**src/rtl/ddr_rd_burst_align.sv**
```systemverilog
// Aligns DQS read-buffer rise/fall captures into BL4/BL8 burst words, one per queued READ.
// Define DDR_RD_BURST_ALIGN_STATS_EN to add the BURST_CNT / ERR_CNT statistics outputs.
module ddr_rd_burst_align #(
  parameter int DW        = 8,
  parameter int CMD_DEPTH = 4,
  parameter int TIMEOUT   = 32
) (
  input  logic            SCLKB,
  input  logic            reset_prmbdet_clean,
  input  logic            READ,
  input  logic            BURST8,
  input  logic            DATAVALID,
  input  logic            DDRCLKPOL,
  input  logic [DW-1:0]   DQ_RISE,
  input  logic [DW-1:0]   DQ_FALL,
  output logic [8*DW-1:0] RD_DATA,
  output logic            RD_VALID,
  output logic            RD_BL8,
  output logic            RD_ERR,
  output logic            CMD_FULL,
  output logic            CMD_OVF
`ifdef DDR_RD_BURST_ALIGN_STATS_EN
  ,
  output logic [15:0]     BURST_CNT,
  output logic [7:0]      ERR_CNT
`endif
);

  localparam int AW = $clog2(CMD_DEPTH);
  localparam int TW = $clog2(TIMEOUT + 1);

  typedef enum logic [1:0] {S_IDLE, S_WAIT, S_COLLECT, S_ALIGN1} state_t;

  state_t               state;
  logic                 cmd_mem [CMD_DEPTH];
  logic [AW-1:0]        rd_ptr, wr_ptr;
  logic [AW:0]          cmd_cnt;
  logic                 push, pop, done, fail;
  logic                 bl, pol;
  logic [TW-1:0]        timer;
  logic [3:0]           beat_cnt, need;
  logic [7:0][DW-1:0]   beats, beats_nxt;
  logic [DW-1:0]        beat_a, beat_b;
  logic                 wr_a, wr_b;
  logic                 more_cmds, head_nxt;

  assign CMD_FULL  = (cmd_cnt == (AW+1)'(CMD_DEPTH));
  assign pop       = done | fail;
  assign push      = READ & (~CMD_FULL | pop);
  assign need      = bl ? 4'd8 : 4'd4;
  // Head after this cycle's pop: the next stored entry, or the READ arriving right now.
  assign more_cmds = (cmd_cnt > (AW+1)'(1)) | push;
  assign head_nxt  = (cmd_cnt > (AW+1)'(1)) ? cmd_mem[AW'(rd_ptr + 1'b1)] : BURST8;

  always_ff @(posedge SCLKB) begin
    if (push) cmd_mem[wr_ptr] <= BURST8;
  end

  always_ff @(posedge SCLKB or posedge reset_prmbdet_clean) begin
    if (reset_prmbdet_clean) begin
      rd_ptr  <= '0;
      wr_ptr  <= '0;
      cmd_cnt <= '0;
      CMD_OVF <= 1'b0;
    end else begin
      if (push) wr_ptr <= wr_ptr + 1'b1;
      if (pop)  rd_ptr <= rd_ptr + 1'b1;
      case ({push, pop})
        2'b10:   cmd_cnt <= cmd_cnt + 1'b1;
        2'b01:   cmd_cnt <= cmd_cnt - 1'b1;
        default: cmd_cnt <= cmd_cnt;
      endcase
      if (READ && CMD_FULL && !pop) CMD_OVF <= 1'b1;
    end
  end

  // With pol=1 the first rise beat is stale, so beat0 is that cycle's fall capture.
  always_comb begin
    beats_nxt = beats;
    beat_a    = DQ_RISE;
    beat_b    = DQ_FALL;
    wr_a      = 1'b0;
    wr_b      = 1'b0;
    done      = 1'b0;
    fail      = 1'b0;
    case (state)
      S_WAIT: begin
        if (DATAVALID) begin
          wr_a = 1'b1;
          if (pol) beat_a = DQ_FALL;
          else     wr_b = 1'b1;
        end else if (timer == TW'(TIMEOUT - 1)) begin
          fail = 1'b1;
        end
      end
      S_COLLECT: begin
        if (DATAVALID) begin
          wr_a = 1'b1;
          wr_b = 1'b1;
          if (!pol && (beat_cnt + 4'd2 == need)) done = 1'b1;
        end else begin
          fail = 1'b1;
        end
      end
      S_ALIGN1: begin
        if (DATAVALID) begin
          wr_a = 1'b1;
          done = 1'b1;
        end else begin
          fail = 1'b1;
        end
      end
      default: ;
    endcase
    for (int i = 0; i < 8; i++) begin
      if (wr_a && beat_cnt == 4'(i))         beats_nxt[i] = beat_a;
      if (wr_b && beat_cnt + 4'd1 == 4'(i))  beats_nxt[i] = beat_b;
    end
  end

  always_ff @(posedge SCLKB or posedge reset_prmbdet_clean) begin
    if (reset_prmbdet_clean) begin
      state    <= S_IDLE;
      bl       <= 1'b0;
      pol      <= 1'b0;
      timer    <= '0;
      beat_cnt <= '0;
      beats    <= '0;
      RD_DATA  <= '0;
      RD_VALID <= 1'b0;
      RD_BL8   <= 1'b0;
      RD_ERR   <= 1'b0;
    end else begin
      RD_VALID <= 1'b0;
      RD_ERR   <= fail;
      beats    <= beats_nxt;
      case (state)
        S_IDLE: begin
          if (cmd_cnt != '0) begin
            state    <= S_WAIT;
            bl       <= cmd_mem[rd_ptr];
            pol      <= DDRCLKPOL;
            timer    <= '0;
            beat_cnt <= '0;
          end
        end
        S_WAIT: begin
          if (DATAVALID) begin
            state    <= S_COLLECT;
            beat_cnt <= pol ? 4'd1 : 4'd2;
          end else if (fail) begin
            state <= S_IDLE;
          end else begin
            timer <= timer + 1'b1;
          end
        end
        S_COLLECT: begin
          if (fail) begin
            state <= S_IDLE;
          end else begin
            beat_cnt <= beat_cnt + 4'd2;
            if (pol && (beat_cnt + 4'd2 == need - 4'd1)) state <= S_ALIGN1;
          end
        end
        S_ALIGN1: begin
          if (fail) state <= S_IDLE;
        end
        default: state <= S_IDLE;
      endcase
      if (done) begin
        RD_VALID <= 1'b1;
        RD_BL8   <= bl;
        RD_DATA  <= bl ? beats_nxt : {{(4*DW){1'b0}}, beats_nxt[3:0]};
        if (more_cmds) begin
          state    <= S_WAIT;
          bl       <= head_nxt;
          pol      <= DDRCLKPOL;
          timer    <= '0;
          beat_cnt <= '0;
        end else begin
          state <= S_IDLE;
        end
      end
    end
  end

`ifdef DDR_RD_BURST_ALIGN_STATS_EN
  always_ff @(posedge SCLKB or posedge reset_prmbdet_clean) begin
    if (reset_prmbdet_clean) begin
      BURST_CNT <= '0;
      ERR_CNT   <= '0;
    end else begin
      if (RD_VALID)                  BURST_CNT <= BURST_CNT + 1'b1;
      if (RD_ERR && ERR_CNT != 8'hFF) ERR_CNT  <= ERR_CNT + 1'b1;
    end
  end
`endif

endmodule

```
**config.mk**
```make
export PLATFORM = ihp-sg13g2
export DESIGN_NAME = ddr_rd_burst_align
export DESIGN_NICKNAME = d
export VERILOG_FILES = /design/src/rtl/ddr_rd_burst_align.sv
export SDC_FILE = /design/constraint.sdc
export NUM_CORES = 1
export LEC_CHECK = 0
export ABC_AREA = 1
export BUFFER_PORTS_ARGS = -buffer_cell sg13g2_buf_2
export CORE_ASPECT_RATIO = 1.2
export CORE_MARGIN = 24
export CORE_UTILIZATION = 55
export DETAILED_ROUTE_END_ITERATION = 10
export PLACE_DENSITY = 0.78
export SLEW_MARGIN = 40
export SYNTH_ARGS = -nofsm -noshare
export SYNTH_HDL_FRONTEND = slang
export SYNTH_SLANG_ARGS = --single-unit
```
**constraint.sdc**
```tcl
create_clock -name SCLKB -period 3.85 [get_ports SCLKB]
set_input_delay 0.77 -clock SCLKB [delete_from_list [all_inputs] [get_ports SCLKB]]
set_output_delay 0.77 -clock SCLKB [all_outputs]
set_load 0.02 [all_outputs]
```
-- Yosys cells after proc, flatten, opt, wreduce, memory -nomap -nowiden
Memories as Yosys holds them, arrays and structs flattened.
Index checks and enable logic that the tools add are counted.
- memory bits (writable): 4
- output and inout bits: 69
- logic and storage cells: 158
- register bits after elaboration: 153
- input bits: 22
- memories: 1
- memory list (name ; words ; width ; rd ports ; clocked after memory_dff ; wr ports ; RTL line ; RTL):
    cmd_mem ; 4 ; 1 ; 2 ; 0 ; 1 ; 35 ; logic cmd_mem [CMD_DEPTH];
- eq/ne operators: 25
- multiplexer cells: 67
- reduce and logical (&&, ||, !) cells: 30
- bitwise operators: 5
- add/subtract/negate cells: 8
- $lt $le $gt $ge: 1
- operators by type and width (cell ; number):
    $mux W8 ; 19
    $mux W64 ; 1
    $eq A4 B3 Y1 const B ; 8
    $mux W6 ; 5
    $mux W4 ; 6
    $mux W1 ; 22
    $logic_and A1 B1 Y1 ; 20
    $eq A4 B2 Y1 const B ; 4
    $mux W2 ; 7
    $pmux W4 S3 ; 1
    $pmux W6 S2 ; 1
    $eq A4 B1 Y1 const B ; 2
    $eq A4 B4 Y1 ; 2
    $logic_not A4 Y1 ; 2
    $pmux W2 S4 ; 1
    $add A6 B1 Y6 const B ; 1
    $eq A2 B2 Y1 const B ; 3
    $eq A6 B5 Y1 const B ; 1
    $pmux W1 S2 ; 3
    $pmux W3 S2 ; 1
    $add A2 B1 Y2 const B ; 2
    $add A4 B1 Y4 const B ; 1
    $add A4 B2 Y4 const B ; 1
    $eq A2 B1 Y1 const B ; 2
    other kinds (17) ; 20

-- Depth between registers and ports, before layout
Gate-level depths: netlist of run 1.
- word-level depth: 12
- gate-level depth with buffers: 13
- depth with buffers taken out: 12

-- Least setup slack after synthesis of run 1
No wires, ideal clock.
- path type: input-to-reg
- start: in DATAVALID
- end: reg RD_DATA[32]
- arrival time: 1545 ps
- path slack: 2178 ps
- buffers on the path: 2
- data required time: 3722 ps
- cell stages on the path: 12
- setup time: 128 ps
- cell sequence: inv_1 -> nor2_2 -> nand2_1 -> nand2_2 -> inv_4 -> nor2b_1 -> buf_2 -> buf_4 -> nand2_1 -> o21ai_1 -> nand2_2 -> o21ai_1
- RTL lines (element ; RTL line ; RTL):
    from (decl) ; 12 ; input logic DATAVALID,
    to (signal assigned) ; 173 ; RD_DATA <= bl ? beats_nxt : {{(4*DW){1'b0}}, beats_nxt[3:0]};
    to (decl) ; 16 ; output logic [8*DW-1:0] RD_DATA,

-- Worst setup path in the final report of run 1
- start: reg beat_cnt[1]
- end: reg RD_DATA[25]
- longest elaborated chain between the ends: 6
- RTL lines (element ; RTL line ; RTL):
    from (decl) ; 41 ; logic [3:0] beat_cnt, need;
    from (signal assigned) ; 150 ; beat_cnt <= pol ? 4'd1 : 4'd2;
    from (signal assigned) ; 161 ; beat_cnt <= beat_cnt + 4'd2;
    $add A4 B2 Y4 ; 100 ; if (!pol && (beat_cnt + 4'd2 == need)) done = 1'b1;
    $eq A4 B4 Y1 ; 100 ;
    $logic_and A1 B1 Y1 ; 100 ;
    $mux W1 ; 100 ;
    $mux W1 ; 97 ; if (DATAVALID) begin
    $pmux W1 S2 ; 86 ; case (state)
Parallel ways exist; a longest one is shown, timed or not.
A chain may end at the register's enable or synchronous reset.

==> results.yml, run 1 <==
detailed_routing:
  topRoutingLayerUsed: "Metal5"
  firstDrtPassIters: 4
  vias_per_cell: 6.20
  drtIter0Drc: 367
  wl_metal2_um: 13800
  metal4_wirelength_um: 1090
  route.metal3.wl_um: 11600
  antenna_left: 0
  totalWireLength_um: 26600
  dr_total_vias: 5978
  wl_per_cell_um: 27.5
  drc: 0
setup_path:
  critical-path-top-delay-family: "buffers and inverters"
  worst-path-buf-inv: 4
  crit_top_cell: "buf_1"
  cp_max_fo: 8
  max_stage_delay_ns: 0.26
  crit_type: "reg -> reg"
  path_cells: "nand2_2 -> xnor2_1 -> nand2_1 -> nand2_1 -> nand2_2 -> nand2_2 -> buf_1 -> buf_1 -> buf_1 -> buf_1 -> mux2_1"
  end_kind: "flip-flop"
  worstPathArrival_ns: 2.24
  required_ns: 4.10
  cp-start-kind: "flip-flop"
  crit_path_top_delay_cell: "dfrbpq_1"
sta:
  finalClockSkew_ns: 0.0164
  final_max_slew_viol_count: 0
  drv_fanout: 1
  setup_viol: 0
  tns_ns: 0
  whs_ns: 0.289
  rsz0062_at_grt: "no"
  period_needed_ns: 1.99
  slew_headroom: 0.773
  finalCritPeriodShare: 0.517
  max_freq_mhz: 502
  tightest_slew_ns: 0.570
  hold_viol: 0
outcome:
  violations: "max-fanout violations"
  status: "complete, but fails checks"
global_route:
  grt_use_total: 0.0849
  antenna_found_initial: 0
  grt_pass1_vias: 6050
  grt_max_degree: 17
  grt_pass1_wl_um: 41000
  gr-total-overflow: 0
clock_tree:
  post-cts-setup-buffer-count: 0
  cts_max_path_buffers: 3
  root_buffer: "buf_8"
  clock_latency_ns: 0.37
  cts.repair.resized: 0
  h-tree-depth: 5
  cts_tree: "done"
  cts_buffers: 49
  cts_sinks: 157
  path_clk_slew_ns: 0.03
  holdBufCountCts: 0
finish:
  drive_above_1_share: 0.233
  multi_input_area_um2: 4870
  area_growth_pct: 17.3
  antennaDiodeCount: 0
  regArea_um2: 7690
  fillers: 1135
  finalNetCount: 985
  layout_commonest_cell: "dfrbpq_1"
  final_cell_area_um2: 16000
  mostFrequentLayoutCells: "dfrbpq_1 (157), nand2_1 (110), buf_2 (90), o21ai_1 (86), inv_1 (83)"
floorplanning:
  taps: 0
  boundaryPins: 91
  die_x_um: 192
  coreArea_um2: 23900
  initial_core_util: 0.571
  fp.dieH_um: 220
  row_count: 44
  dieArea_um2: 42200
job:
  maxCapViolations: 0
synthesis:
  ys_seq_area_frac: 0.565
  synth.area.top_cells: "dfrbpq_1 (56%), nand2_1 (5.9%), o21ai_1 (5.7%)"
  syn-instance-count: 790
  ys_ff_latch: 157
  syn_area_um2: 13600
  yosysTopAreaCell: "dfrbpq_1"
  yosysWarnings: 1
  yosysTopAreaCellShare: 0.565
  syn_area_per_cell_um2: 17.2
  netlist-cell-type-count: 32
pwr:
  seqPwrFrac: 0.505
  leakagePower_nw: 606
  clkPwrFrac: 0.270
  power_frac_comb: 0.225
  peakVddDrop_v: 0.00757
  p_int_w: 0.00495
  netSwitchingFraction: 0.249
  p_sw_w: 0.00164
  power_density_nw_per_um2: 413
placement:
  dp_hpwl_um: 19600
  place_area_um2: 14500
  portBuffers: 90
  gp_congestion: 0.518
worst_hold_path:
  hp-class: "reg -> reg"
stage by stage:
stage | setup slack [ns] | std cells | utilization | total power (W)
after detailed placement | 1.51 | 912 | 0.606 | 0.00483
after global placement | 1.53 | 912 | 0.606 | 0.00479
after floorplan | 0.266 | 793 | - | 0.00435
after global routing | 1.71 | 964 | 0.670 | 0.00689
final | 1.86 | 964 | 0.670 | 0.00660
after CTS | 1.87 | 964 | 0.670 | 0.00662
layer usage:
metal   vias to the layer above  GRT usage
Metal2                     2736      0.213
Metal1                     3085          -
Metal5                        -          0
Metal4                        2    0.00285
Metal3                      155      0.132
final timing paths:
path                                     start           to  slack (ns)  depth (start not counted)
min                                   timer[4]     timer[4]        0.29                          1
min reg2reg                           timer[4]     timer[4]        0.29                          1
max                                beat_cnt[1]  RD_DATA[25]        1.86                         11
max in group asynchronous  reset_prmbdet_clean  RD_DATA[24]        2.06                          6
min in group asynchronous  reset_prmbdet_clean  RD_DATA[46]        0.68                          2
max reg2reg                        beat_cnt[1]  RD_DATA[25]        1.86                         11
worst reg2reg max path: stages (launching register included):
cell      delay, ns
dfrbpq_1       0.26
nand2_2        0.11
xnor2_1        0.17
nand2_1        0.10
nand2_1        0.06
nand2_2        0.07
nand2_2        0.09
buf_1          0.16
buf_1          0.22
buf_1          0.20
buf_1          0.23
mux2_1         0.20
cell type report:
type	instances	share of cell area
sequential	157	0.481
multi-input combinational	499	0.305
clock buffer	49	0.0941
timing repair buffer	151	0.0788
inverter	101	0.0386
tie	4	0.00182
clock inverter	3	0.00102
synth_stat cells:
master	instances
nor4_1	2
nor2b_2	6
nand3_1	25
o21ai_1	86
nor2_2	8
nand4_1	3
xnor2_1	9
nor2_1	35
buf_2	17
buf_4	4
inv_1	80
tiehi	1
dfrbpq_1	157
a21oi_1	57
nand2b_2	1
nand2b_1	10
a22oi_1	40
inv_2	13
nor3_1	13
buf_1	2
buf_8	9
mux2_1	32
a21o_1	3
nand2_1	110
xor2_1	1
inv_4	8
and2_1	1
nand2_2	43
a21oi_2	7
nand3b_1	1
nor2b_1	5
a221oi_1	1
sequential cells by signal, indices dropped and copies added, names as in the netlist:
| signal | count |
|---|---|
| RD_VALID | 1 |
| timer | 6 |
| bl | 1 |
| cmd_cnt | 3 |
| RD_ERR | 1 |
| wr_ptr | 2 |
| RD_BL8 | 1 |
| CMD_OVF | 1 |
| rd_ptr | 2 |
| beats | 64 |
| pol | 1 |
| state | 2 |
| beat_cnt | 4 |
| RD_DATA | 64 |
| cmd_mem | 4 |
power by group through the flow:
stage	Clock, W	Combinational [W]	Sequential (W)
final	0.00178	0.00149	0.00333
after global routing	0.00186	0.00165	0.00338
after CTS	0.00178	0.00149	0.00334
after detailed placement	0	0.00148	0.00335
after global placement	0	0.00145	0.00334
after floorplan	0	0.000887	0.00347
kinds of logic (layout without fill, tap and decap cells):
kind of cell / Yosys count / after routing / synth area share
flops: 157 / 157 / 0.565
compound gates: 194 / 194 / 0.138
mux: 32 / 32 / 0.0426
xor+xnor: 10 / 10 / 0.0107
simple gates: 263 / 263 / 0.166
buf+inv: 133 / 304 / 0.0775
other cells: 1 / 4 / 0.000533
Power figures use the tool's default switching activity.
==> run 2: changes to the inputs <==
Settings changed: CORE_UTILIZATION 55 to 52, PLACE_DENSITY 0.78 to 0.77.
Clock period 3.85 ns to 1.8 ns, I/O delays scaled along.
==> run 2 against run 1 <==
The run still ends with max-fanout violations unresolved. Combinational power increased by 120%. Worst setup slack got worse by 1.7 ns. Final area increased by 1.6%. Critical path depth decreased by 2. Fmax increased by 24%. Routed wire length increased by 6.2%. Count of clock-buffer cells in the layout unchanged. Core utilization decreased by 3.6 points. Sequential share of layout area decreased by 0.75 points. Largest cell class unchanged. Cell count increased by 2.1%. Non-clock buffer count increased by 20. Via count increased by 3.7%.
==> results.yml, run 2 (synthesized netlist as in run 1, its figures left out) <==
pwr:
  power_density_nw_per_um2: 875
  leakagePower_nw: 701
  peakVddDrop_v: 0.0123
floorplanning:
  row_count: 46
  die_x_um: 196
  taps: 0
  coreArea_um2: 25600
  boundaryPins: 91
  fp.dieH_um: 225
  initial_core_util: 0.532
  dieArea_um2: 44100
detailed_routing:
  drtIter0Drc: 373
  wl_per_cell_um: 28.7
  antenna_left: 0
  firstDrtPassIters: 4
  drc: 0
  vias_per_cell: 6.30
  totalWireLength_um: 28200
  dr_total_vias: 6198
finish:
  mostFrequentLayoutCells: "dfrbpq_1 (157), nand2_1 (110), buf_2 (97), o21ai_1 (86), inv_1 (82)"
  antennaDiodeCount: 0
  layout_commonest_cell: "dfrbpq_1"
  area_growth_pct: 19.2
  finalNetCount: 1005
  fillers: 1279
  final_util: 0.634
  top_regs: "RD_DATA x64, beats x64, timer x6"
  drive_above_1_share: 0.243
clock_tree:
  cts_tree: "done"
  clock_latency_ns: 0.37
  cts_sinks: 157
  path_clk_slew_ns: 0.03
  root_buffer: "buf_8"
  cts.repair.resized: 0
  cts_buffers: 49
  post-cts-setup-buffer-count: 0
  cts_max_path_buffers: 3
  holdBufCountCts: 0
  h-tree-depth: 5
setup_path:
  rr_worst_depth: 9
  required_ns: 2.05
  crit_top_cell: "nand2_2"
  max_stage_delay_ns: 0.27
  path_cells: "nand2_2 -> xnor2_1 -> nand2_1 -> nand2_1 -> nand2_2 -> nand2_2 -> buf_4 -> buf_1 -> mux2_1"
  crit_path_top_delay_cell: "dfrbpq_1"
  r2r-end: "RD_DATA[25]"
  worstPathArrival_ns: 1.86
  worstReg2RegStart: "beat_cnt[1]"
  cp-start-kind: "flip-flop"
  rrSetupSlack_ns: 0.19
  end_kind: "flip-flop"
  cp_max_fo: 8
  crit_type: "reg -> reg"
sta:
  setup_viol: 0
  tns_ns: 0
  period_needed_ns: 1.61
  final_max_slew_viol_count: 0
  slew_headroom: 0.871
  drv_fanout: 1
  finalClockSkew_ns: 0.0157
  max_freq_mhz: 622
  tightest_slew_ns: 0.324
  hold_viol: 0
  rsz0062_at_grt: "no"
  finalCritPeriodShare: 0.893
job:
  maxCapViolations: 0
worst_hold_path:
  worstHoldEndpoint: "pol"
  hp-class: "in -> reg"
  holdPathStages: 3
  min-delay-start: "DDRCLKPOL"
global_route:
  grt_max_degree: 17
  gr-total-overflow: 0
  grt_pass1_vias: 6209
  grt_use_total: 0.0860
  antenna_found_initial: 0
  grt_pass1_wl_um: 43600
placement:
  portBuffers: 90
  gp_congestion: 0.513
  dp_hpwl_um: 20800
outcome:
  violations: "max-fanout violations"
  status: "complete, but fails checks"
## run 2: cell count changes in the layout (fill, tap and decap cells not counted)
cell,before,now
inv_4,8,9
inv_1,83,82
buf_1,61,68
buf_4,0,1
buf_8,33,38
buf_2,90,97
## run 2: worst max path at each step
stage	startpoint	end	slack, ns	cells past startpoint
6_report	beat_cnt[1]	RD_DATA[25]	0.19	9
5_1_grt	beat_cnt[1]	RD_DATA[41]	0.08	11
4_1_cts	beat_cnt[1]	RD_DATA[63]	0.20	11
3_5_place_dp	DATAVALID	RD_DATA[28]	0.1	11
3_3_place_gp	DATAVALID	RD_DATA[37]	0.18	12
2_1_floorplan	DATAVALID	RD_DATA[32]	0.54	12
## run 2: layout make-up
class | instances | area (um^2) | area share
inverters | 101 | 622 | 0.0383
flip-flops and latches | 157 | 7690 | 0.474
clock inverters | 3 | 16.3 | 0.00101
multi-input cells | 499 | 4870 | 0.300
tie cells | 4 | 29.0 | 0.00179
repair buffers | 171 | 1510 | 0.0927
clock buffers | 49 | 1500 | 0.0926
## run 2: through the flow
stage / cells / hold slack [ns] / setup slack [ns] / total power [W] / cell area [um^2]
finish: 984 / 0.184 / 0.192 / 0.0142 / 16200
detailed placement: 932 / 0.276 / 0.0996 / 0.0104 / 14700
global placement: 932 / 0.271 / 0.185 / 0.0103 / 14700
floorplan: 793 / 0.256 / 0.538 / 0.00928 / 13600
CTS: 984 / 0.154 / 0.204 / 0.0143 / 16200
global route: 984 / 0.155 / 0.0781 / 0.0148 / 16200
## run 2: layer usage
layer / up-vias / routed length, um / GRT usage
Metal3: 216 / 12000 / 0.130
Metal4: 7 / 1580 / 0.00449
Metal5: - / 53 / 0
Metal1: 3123 / - / -
Metal2: 2852 / 14600 / 0.220
## run 2: worst max-delay path: cells and delay by family (launching register included)
kind          cells  cell delay [ns]
simple gates      5             0.45
buf+inv           2             0.41
flops             1             0.27
mux               1             0.21
xor+xnor          1             0.15
## run 2: report_power, final
group	total, W	switching, W	internal [W]
Combinational	0.00323	0.00193	0.00130
Clock	0.00382	0.00118	0.00264
Sequential	0.00714	0.000456	0.00669
Total	0.0142	0.00357	0.0106
==> run 3: changes to the inputs <==
Settings changed: CELL_PAD_IN_SITES_DETAIL_PLACEMENT from default to 2, CELL_PAD_IN_SITES_GLOBAL_PLACEMENT from default to 2, CORE_UTILIZATION 52 to 36, PLACE_DENSITY 0.77 to 0.79.
==> run 3 against run 2 <==
The flow still finishes with violations (max-fanout violations). Die area grew 34%. Routed wire length up 20%. Sequential power about the same. Sequential share of layout area down 0.074 points. Global-route usage down 0.92 points. Combinational power increased by 3%. Worst setup slack worse by 0.027 ns. Critical endpoint is now RD_DATA[21]. Largest cell class unchanged. Largest power group unchanged. Highest routed layer unchanged.
==> results.yml, run 3 (synthesized netlist as in run 1, its figures left out) <==
pwr:
  leakagePower_nw: 1360
  peakVddDrop_v: 0.0334
  p_total_w: 0.0143
  power_density_nw_per_um2: 881
detailed_routing:
  antenna_left: 0
  drtIter0Drc: 241
  totalWireLength_um: 33900
  firstDrtPassIters: 4
  wl_per_cell_um: 34.2
  drc: 0
  dr_total_vias: 6231
  vias_per_cell: 6.27
clock_tree:
  root_buffer: "buf_8"
  holdBufCountCts: 0
  cts_sinks: 157
  path_clk_slew_ns: 0.03
  cts_max_path_buffers: 3
  cts_tree: "done"
  clock_latency_ns: 0.38
  h-tree-depth: 5
  cts_buffers: 49
floorplanning:
  fp.dieH_um: 261
  taps: 0
  row_count: 55
  coreArea_um2: 36800
  dieArea_um2: 58900
  boundaryPins: 91
  die_x_um: 226
  initial_core_util: 0.370
worst_hold_path:
  hp-class: "in -> reg"
  min-delay-start: "DDRCLKPOL"
  worstHoldEndpoint: "pol"
  holdPathStages: 3
sta:
  setup_viol: 0
  drv_fanout: 1
  hold_viol: 0
  max_freq_mhz: 612
  finalClockSkew_ns: 0.0184
  final_max_slew_viol_count: 0
  whs_ns: 0.159
  rsz0062_at_grt: "no"
  slew_headroom: 0.860
  tightest_slew_ns: 0.352
  finalCritPeriodShare: 0.908
  period_needed_ns: 1.63
  tns_ns: 0
finish:
  fillers: 2388
  mostFrequentLayoutCells: "dfrbpq_1 (157), nand2_1 (110), buf_2 (98), o21ai_1 (86), inv_1 (82)"
  area_growth_pct: 19.4
  top_regs: "RD_DATA x64, beats x64, timer x6"
  layout_commonest_cell: "dfrbpq_1"
  antennaDiodeCount: 0
  layout.cells.non_filler: 993
  drive_above_1_share: 0.240
  finalNetCount: 1014
placement:
  placed_cells: 936
  portBuffers: 90
  gp_congestion: 0.505
  dp_hpwl_um: 25300
setup_path:
  rrSetupSlack_ns: 0.17
  worstPathArrival_ns: 1.89
  rr_worst_depth: 10
  cp_max_fo: 8
  required_ns: 2.06
  crit_start: "beat_cnt[1]"
  cp-start-kind: "flip-flop"
  end_kind: "flip-flop"
  crit_type: "reg -> reg"
  r2r-end: "RD_DATA[21]"
  worstReg2RegStart: "beat_cnt[1]"
global_route:
  antenna_found_initial: 0
  grt_pass1_wl_um: 51200
  gr-total-overflow: 0
  grt_pass1_vias: 6768
  grt_use_total: 0.0768
  grt_max_degree: 17
outcome:
  violations: "max-fanout violations"
  status: "complete, but fails checks"
job:
  maxCapViolations: 0
==> run 3: cell count changes in the layout (fill, tap and decap cells not counted) <==
cell / previous run / this run
buf_1: 68 / 78
buf_4: 1 / 2
buf_8: 38 / 35
buf_2: 97 / 98
==> run 3: cell type report <==
class | count | area, um^2 | share of cell area
inverters | 101 | 622 | 0.0383
multi-input cells | 499 | 4870 | 0.299
clock inverters | 3 | 16.3 | 0.00100
flip-flops and latches | 157 | 7690 | 0.473
clock buffers | 49 | 1500 | 0.0925
tie cells | 4 | 29.0 | 0.00179
repair buffers | 180 | 1530 | 0.0942
==> run 3: power breakdown <==
part	switching, W	internal [W]
Clock	0.00121	0.00264
Sequential	0.000470	0.00669
Combinational	0.00202	0.00130
Total	0.00370	0.0106
==> run 3: worst max path at each step <==
stage | end | slack, ns | cells past startpoint
after global routing | RD_DATA[62] | 0.02 | 13
final | RD_DATA[21] | 0.17 | 10
after detailed placement | RD_DATA[44] | 0.08 | 11
after CTS | RD_DATA[60] | 0.08 | 10
after global placement | RD_DATA[44] | 0.12 | 11
after floorplan | RD_DATA[32] | 0.54 | 12
==> run 3: per-stage QoR <==
stage               worst slack, ns  area, um^2  utilization
global placement              0.124       14700        0.399
CTS                          0.0832       16200        0.441
detailed placement           0.0818       14700        0.399
global route                 0.0177       16300        0.442
finish                        0.165       16300        0.442
floorplan                     0.538       13600            -
==> run 3: what timing repair did <==
action	4_1_cts	5_1_grt
gates resized for setup	0	0
setup buffers	0	5
hold endpoints to repair	0	0
endpoints found under the setup margin	0	11
==> run 3: worst max-delay path, cell delays in order (launching register included) <==
cell,delay (ns)
dfrbpq_1,0.27
nand2_2,0.12
xnor2_1,0.15
nand2_1,0.09
nand2_1,0.06
nand2_2,0.07
nand2_2,0.09
buf_1,0.17
buf_4,0.15
buf_2,0.15
mux2_1,0.19
==> run 3: metal layers <==
metal   global-route usage  vias to the layer above  wire (um)
Metal1                   -                     3149          -
Metal2               0.198                     3003      19200
Metal5                   0                        -         17
Metal4                   0                        2        321
Metal3               0.118                       77      14400
